<file path="config.mk">
export PLATFORM = asap7
export DESIGN_NAME = riscv_fetch_unit
export DESIGN_NICKNAME = d
export VERILOG_FILES = /design/src/rtl/riscv_fetch_pkg.sv /design/src/rtl/riscv_fetch_unit_pc_next.sv /design/src/rtl/riscv_fetch_unit.sv
export SDC_FILE = /design/constraint.sdc
export NUM_CORES = 1
export LEC_CHECK = 0
export ABC_AREA = 0
export ABC_CLOCK_PERIOD_IN_PS = 336
export BUFFER_PORTS_ARGS = -buffer_cell BUFx2_ASAP7_75t_R
export CORE_ASPECT_RATIO = 0.6
export CORE_MARGIN = 2.5
export CORE_UTILIZATION = 50
export CORNER = TC
export DETAILED_ROUTE_END_ITERATION = 8
export PLACE_DENSITY = 0.83
export SLEW_MARGIN = 15
export SYNTH_ARGS = -nofsm -noshare
export SYNTH_HDL_FRONTEND = slang
export SYNTH_SLANG_ARGS = --single-unit
</file>
<file path="constraint.sdc">
# times in ps, capacitances in fF
create_clock -name clk -period 336 [get_ports clk]
set_input_delay 50.4 -clock clk [delete_from_list [all_inputs] [get_ports clk]]
set_output_delay 50.4 -clock clk [all_outputs]
set_load 3 [all_outputs]
</file>
<file path="src/rtl/riscv_fetch_pkg.sv">
// Shared types and constants for the riscv_fetch_unit slice.
// Optional misaligned-target trap enabled by FETCH_MISALIGN_TRAP_EN.
package riscv_fetch_pkg;

    localparam logic [31:0] NOP_INSTR        = 32'h0000_0013;
    localparam logic [31:0] RESET_PC_DEFAULT = 32'h0000_0000;

    typedef enum logic [2:0] {
        S_IDLE,
        S_REQ,
        S_WAIT,
        S_HOLD
`ifdef FETCH_MISALIGN_TRAP_EN
        ,
        S_FAULT
`endif
    } state_t;

endpackage

</file>
<file path="src/rtl/riscv_fetch_unit_pc_next.sv">
// Next-PC logic: PC+4 adder, branch/jump mux and target alignment.
// FETCH_MISALIGN_TRAP_EN flags misaligned targets instead of forcing alignment.
module riscv_pc_next (
    input  logic [31:0] pc,
    input  logic        pc_src,
    input  logic [31:0] pc_target,
    output logic [31:0] pc_plus4,
`ifdef FETCH_MISALIGN_TRAP_EN
    output logic        misaligned,
`endif
    output logic [31:0] pc_next
);

    logic [31:0] sel;

    assign pc_plus4 = pc + 32'd4;
    assign sel      = pc_src ? pc_target : pc_plus4;

`ifdef FETCH_MISALIGN_TRAP_EN
    assign misaligned = pc_src && (pc_target[1:0] != 2'b00);
    assign pc_next    = sel;
`else
    // Low bits of a jump target are dropped rather than trapped.
    assign pc_next    = sel & ~32'h3;
`endif

endmodule

</file>
<file path="src/rtl/riscv_fetch_unit.sv">
// Instruction fetch stage: PC, IR and req/gnt/rvalid handshake FSM.
// Optional sticky fetch_fault trap enabled by FETCH_MISALIGN_TRAP_EN.
module riscv_fetch_unit
    import riscv_fetch_pkg::*;
#(
    parameter logic [31:0] RESET_PC = RESET_PC_DEFAULT
) (
    input  logic        clk,
    input  logic        rst_n,
    output logic        imem_req,
    output logic [31:0] imem_addr,
    input  logic        imem_gnt,
    input  logic        imem_rvalid,
    input  logic [31:0] imem_rdata,
    output logic [31:0] instr,
    output logic        instr_valid,
    input  logic        instr_ready,
    output logic [6:0]  op,
    output logic [2:0]  funct3,
    output logic        funct7,
    input  logic        PCSrc,
    input  logic [31:0] PCTarget,
    output logic [31:0] PC,
`ifdef FETCH_MISALIGN_TRAP_EN
    output logic        fetch_fault,
`endif
    output logic [31:0] PCPlus4
);

    state_t      state_q;
    state_t      state_d;
    logic [31:0] pc_q;
    logic [31:0] ir_q;
    logic [31:0] pc_next;
    logic        retire;
    logic        bad_target;

    riscv_pc_next u_pc_next (
        .pc        (pc_q),
        .pc_src    (PCSrc),
        .pc_target (PCTarget),
        .pc_plus4  (PCPlus4),
`ifdef FETCH_MISALIGN_TRAP_EN
        .misaligned(bad_target),
`endif
        .pc_next   (pc_next)
    );

`ifndef FETCH_MISALIGN_TRAP_EN
    assign bad_target = 1'b0;
`endif

    assign retire = (state_q == S_HOLD) && instr_ready;

    always_ff @(posedge clk or negedge rst_n) begin
        if (!rst_n) begin
            state_q <= S_IDLE;
        end else begin
            state_q <= state_d;
        end
    end

    always_comb begin
        state_d = state_q;
        unique case (state_q)
            S_IDLE: state_d = S_REQ;
            S_REQ:  if (imem_gnt)    state_d = S_WAIT;
            S_WAIT: if (imem_rvalid) state_d = S_HOLD;
            S_HOLD: if (instr_ready) state_d = bad_target ? state_q : S_REQ;
`ifdef FETCH_MISALIGN_TRAP_EN
            S_FAULT: state_d = S_FAULT;
`endif
            default: state_d = S_IDLE;
        endcase
`ifdef FETCH_MISALIGN_TRAP_EN
        if (retire && bad_target) state_d = S_FAULT;
`endif
    end

    always_comb begin
        imem_req    = 1'b0;
        instr_valid = 1'b0;
`ifdef FETCH_MISALIGN_TRAP_EN
        fetch_fault = 1'b0;
`endif
        unique case (state_q)
            S_REQ:  imem_req    = 1'b1;
            S_HOLD: instr_valid = 1'b1;
`ifdef FETCH_MISALIGN_TRAP_EN
            // FAULT is only left by reset, so the flag is sticky.
            S_FAULT: fetch_fault = 1'b1;
`endif
            default: ;
        endcase
    end

    always_ff @(posedge clk or negedge rst_n) begin
        if (!rst_n) begin
            pc_q <= RESET_PC;
        end else if (retire && !bad_target) begin
            pc_q <= pc_next;
        end
    end

    always_ff @(posedge clk or negedge rst_n) begin
        if (!rst_n) begin
            ir_q <= NOP_INSTR;
        end else if ((state_q == S_WAIT) && imem_rvalid) begin
            ir_q <= imem_rdata;
        end
    end

    assign PC        = pc_q;
    assign imem_addr = pc_q;
    assign instr     = ir_q;
    assign op        = ir_q[6:0];
    assign funct3    = ir_q[14:12];
    assign funct7    = ir_q[30];

endmodule
</file>
; ---- Word-level counts from Yosys, hierarchy flattened
; Cells that the tools add are included.
[word_totals]
in_bits = 70
register_bits = 65
output_inout_bits = 141
word_cells = 21
[op_classes]
n_eq_ne = 6
addsub = 1
reduce_logical = 4
n_mux = 7
[op_table]
columns = operator, count
row1 = 32-bit by 3-bit adder with 32-bit output (second input constant), 1
row2 = 32-bit 2-to-1 mux, 1
row3 = 3-bit one-hot mux with 4 select lines, 1
row4 = 3-bit 2-to-1 mux, 3
row5 = 3-bit by 2-bit equality test with 1-bit output (second input constant), 2
row6 = 2-bit inequality test (second input constant), 3
row7 = 3-bit by 1-bit equality test with 1-bit output (second input constant), 1
row8 = 3-bit logical NOT, 1
row9 = 3-bit AND reduction, 1
row10 = 1-bit logical AND, 2
row11 = 1-bit 2-to-1 mux, 2

; ---- Depth between registers and ports, before layout
[logic_depth]
word_depth = 3
ltp_mapped = 8
ltp_nobuf = 5

; ---- By module
; Synthesis repeated with hierarchy kept, for this count alone.
[unflattened]
cells_unflattened = 532
hier_area_um2 = 67.170
[by_module_without_submodules]
columns = module, area_each_um2, instances, cells_each, seq_area_each_um2
row1 = riscv_fetch_unit, 46.875, 1, 342, 25.019
row2 = riscv_pc_next, 20.295, 1, 190, 0.000

; ---- Least setup slack after synthesis
; No wires, ideal clock.
[synth_path]
path_kind = flip-flop to output port
start = register pc_q[2], in the netlist PC[2]
end = output PCPlus4[26]
n_path_buf = 3
stages_incl_launch_ff = 9
required_time_ps = 285.6
arrival_time_ps = 301.8
path_slack_ps = -16.2
cell_sequence = DFFASRHQNx1 -> BUFx6f -> OR4x1 -> BUFx6f -> OR3x1 -> BUFx6f -> OR3x2 -> OAI21x1 -> AND2x2
[synth_between]
elab_chain_cells = 1
[synth_rtl]
columns = item, line
row1 = start: declaration, riscv_fetch_unit.sv:32  ; logic [31:0] pc_q;
row2 = start signal: assignment, riscv_fetch_unit.sv:101  ; pc_q <= pc_next;
row3 = 32-bit by 3-bit adder with 32-bit output, riscv_fetch_unit_pc_next.sv:16  ; assign pc_plus4 = pc + 32'd4;
row4 = end: declaration, riscv_fetch_unit.sv:27  ; output logic [31:0] PCPlus4
; Every way passes these cells.

; ---- Worst setup path in the final report
[layout_path]
start = register pc_q[11], in the netlist PC[11]
end = output PCPlus4[24]
; The elaborated chain is that of the path after synthesis.

==> metrics.cfg <==
[status]
run_status=complete, but fails checks
violations=negative setup slack

[critical_path]
worst_ep_required_time_ps=286
cp.buffers_inverters=1
worst-endpoint-arrival_ps=339
critical_path_type=reg -> out
critical_path_peak_fanout=4
cp_slowest_cell=DFFASRHQNx1_ASAP7_75t_R
top_delay_family_on_crit_path=simple AND/OR/NAND/NOR gates
worst_path_largest_cell_delay_ps=70
timing.critical_path.cells=OR5x1 > OR3x2 > OR4x1 > NAND2x1 > AND2x2 > BUFx6f
cp-start-kind=register
type_of_element_capturing_the_critical_path=primary output

[cts]
h-tree-depth=3
cts_tree=built
cts_max_path_buffers=2
cts.reportedPaths.clkPinSlew_ps=22
clock-root-buffer=BUFx4_ASAP7_75t_R
numClockSinks=64
numCtsBuffers=9
worst_skew_pair.late_latency_ps=63

[final_layout]
final_layout_size_suffix_gt1_frac=0.475
fill_cells=610
layout.cells.most_common=BUFx2_ASAP7_75t_R
area_growth_pct=39.8
layout_common_cells=178 x BUFx2_ASAP7_75t_R, 73 x INVx1_ASAP7_75t_R, 65 x AO21x1_ASAP7_75t_R
insertedDiodeCount=0
multi_input_area_um2=28.3
final_nets=830
seq_area_um2=24.3

[power]
powerDensity_nw_per_um2=21300
report.power.total_uw=1810
power_report.internal_total_uw=1010
power.ir.vdd_worst_mv=4.59
swShare=0.441
cellLeakagePower_uw=0.0696
share_clk_of_total_power=0.089
comb_power_share=0.650
seqPwrFrac=0.261
switchingPower_uw=798

[timing]
timing.final.crit_period_ps=390
worst-slew-pin-transition_ps=147
timing.hold.ws_ps=4.85
worst_slack_ps=-53.7
final-hold-violation-count=0
fmax_mhz=2570
min_period_over_period=1.16
drv_slew=0
grt_setup_unrepaired=yes
finalSetupViolations=26
slew_headroom=0.541
clock_skew_ps=5.00

[placement]
placement.io_buffers=202
dp_hpwl_mm=1.59
gp_congestion=0.579

[yosys]
ys_warns=1
post_synth_inst_count=486
synth_area_per_cell_um2=0.125
portion_of_the_post_synthesis_area_used_by_sequential_elements=0.398
post_synth_num_cell_types=33
ys_async_sr_fraction=1.00
synth.ff_latch_count=64
dominantRegCellSynth=DFFASRHQNx1_ASAP7_75t_R
syn-cell-area_um2=60.9

[die]
fp-row-count=30
initial_utilization=0.530
coreArea_um2=115
boundaryPins=211
die-area_um2=261
die_h_um=13.6
die_w_um=19.3

[detailed_routing]
residual_antenna_violating_net_count_after_detailed_routing=0
drt_iter0_drc=139
avgViaCountPerCell=6.69
number_of_search_and_repair_iterations_in_the_first_detailed_routing_pass=3
routed_wirelength_mm=2.01
drc=0
route.detailed.wl_per_inst_um=2.44
routed-via-count=5514

[job]
max-cap-violations=0

[global_route]
grt_pass1_vias=5150
pin_count_of_the_biggest_net_entering_global_routing=64
grt_overflow_total=0
grt.total_usage=0.0896
first_pass_grt_wire_length_mm=2.91

[min_path]
min-delay-path-class=in -> async

-- sequential cells by signal, summed over array words and instances (netlist names) --
name and flops:
PC 30, instr 32, state_q 2
-- through the flow --
step | utilization | std cells | TNS [ps] | area [µm²] | setup WS [ps]
floorplan | - | 554 | -58.4 | 64.0 | -16.2
global placement | 0.680 | 782 | 0 | 78.2 | 5.93
detailed placement | 0.680 | 782 | 0 | 78.2 | 4.05
CTS | 0.728 | 815 | -1042 | 83.8 | -56.7
global route | 0.741 | 824 | -1276 | 85.2 | -63.0
finish | 0.741 | 824 | -1079 | 85.2 | -53.7
-- logic make-up (layout without fill, tap and decap cells) --
group | Yosys count | count (layout) | share of synthesized area
AOI/OAI and AO/OA | 116 | 116 | 0.192
xor gates and xnor gates | 18 | 18 | 0.0476
buffers and inverters | 146 | 356 | 0.147
DFF | 64 | 64 | 0.398
other | 2 | 70 | 0.00144
and+or+nand+nor | 140 | 140 | 0.214
-- worst paths after layout --
check,slack (ps),to,depth (start not counted),startpoint
worst max-delay path,-54,PCPlus4[24],6,PC[11]
worst min register to register,76,instr[14],2,instr[14]
worst min-delay path,5,instr[13],1,rst_n
max in group asynchronous,213,instr[31],2,rst_n
worst max register to register,11,PC[18],8,PC[2]
min in group clk,6,instr[24],2,imem_rdata[24]
-- layer usage --
layer  global-route usage  up-vias  part of all wire  wire [µm]
M7                      0        -                 0          0
M6                      0        0                 0          0
M5                 0.0469        0             0.098        197
M4                 0.0632      163              0.16        318
M3                  0.169      504              0.45        898
M2                  0.164     2821              0.29        592
M1                      -     2026                 -          -
-- area by class of cell --
cell class / instances / share of cell area
multi-input cells: 274 / 0.332
clock inverters: 4 / 0.00377
clock buffers: 11 / 0.0156
well taps: 60 / 0.0205
repair buffers: 267 / 0.269
tie cells: 70 / 0.0359
flip-flops and latches: 64 / 0.285
inverters: 74 / 0.0382
-- cells in the mapped netlist, drive strengths merged, types with 5 or more instances --
cell type,n,area [µm²]
OR4,18,1.90
OA21,19,1.94
OR3,25,2.25
AOI21,5,0.583
NOR2,38,3.32
INV,74,3.25
NAND2,10,0.875
XNOR2,17,2.74
AO21,65,5.69
AND2,22,1.92
AO32,5,0.583
BUF,72,5.70
AO22,11,1.44
AND3,17,1.49
DFFASRHQN,64,24.3
-- what timing repair did --
item / CTS / global route
endpoints found under the setup margin: 25 / 27
pin swaps: 25 / 29
resized for setup: 64 / 14
hold buffers: 1 / 0
hold endpoints to repair: 1 / 0
setup buffers: 17 / 10
-- power groups by stage --
stage	Sequential, µW	Clock (µW)	Combinational [µW]
CTS	471	163	1170
finish	472	162	1180
floorplan	485	0	747
detailed placement	477	0	1090
global route	479	170	1230
global placement	472	0	1090
Note: power is estimated with default switching activity, not from simulation.
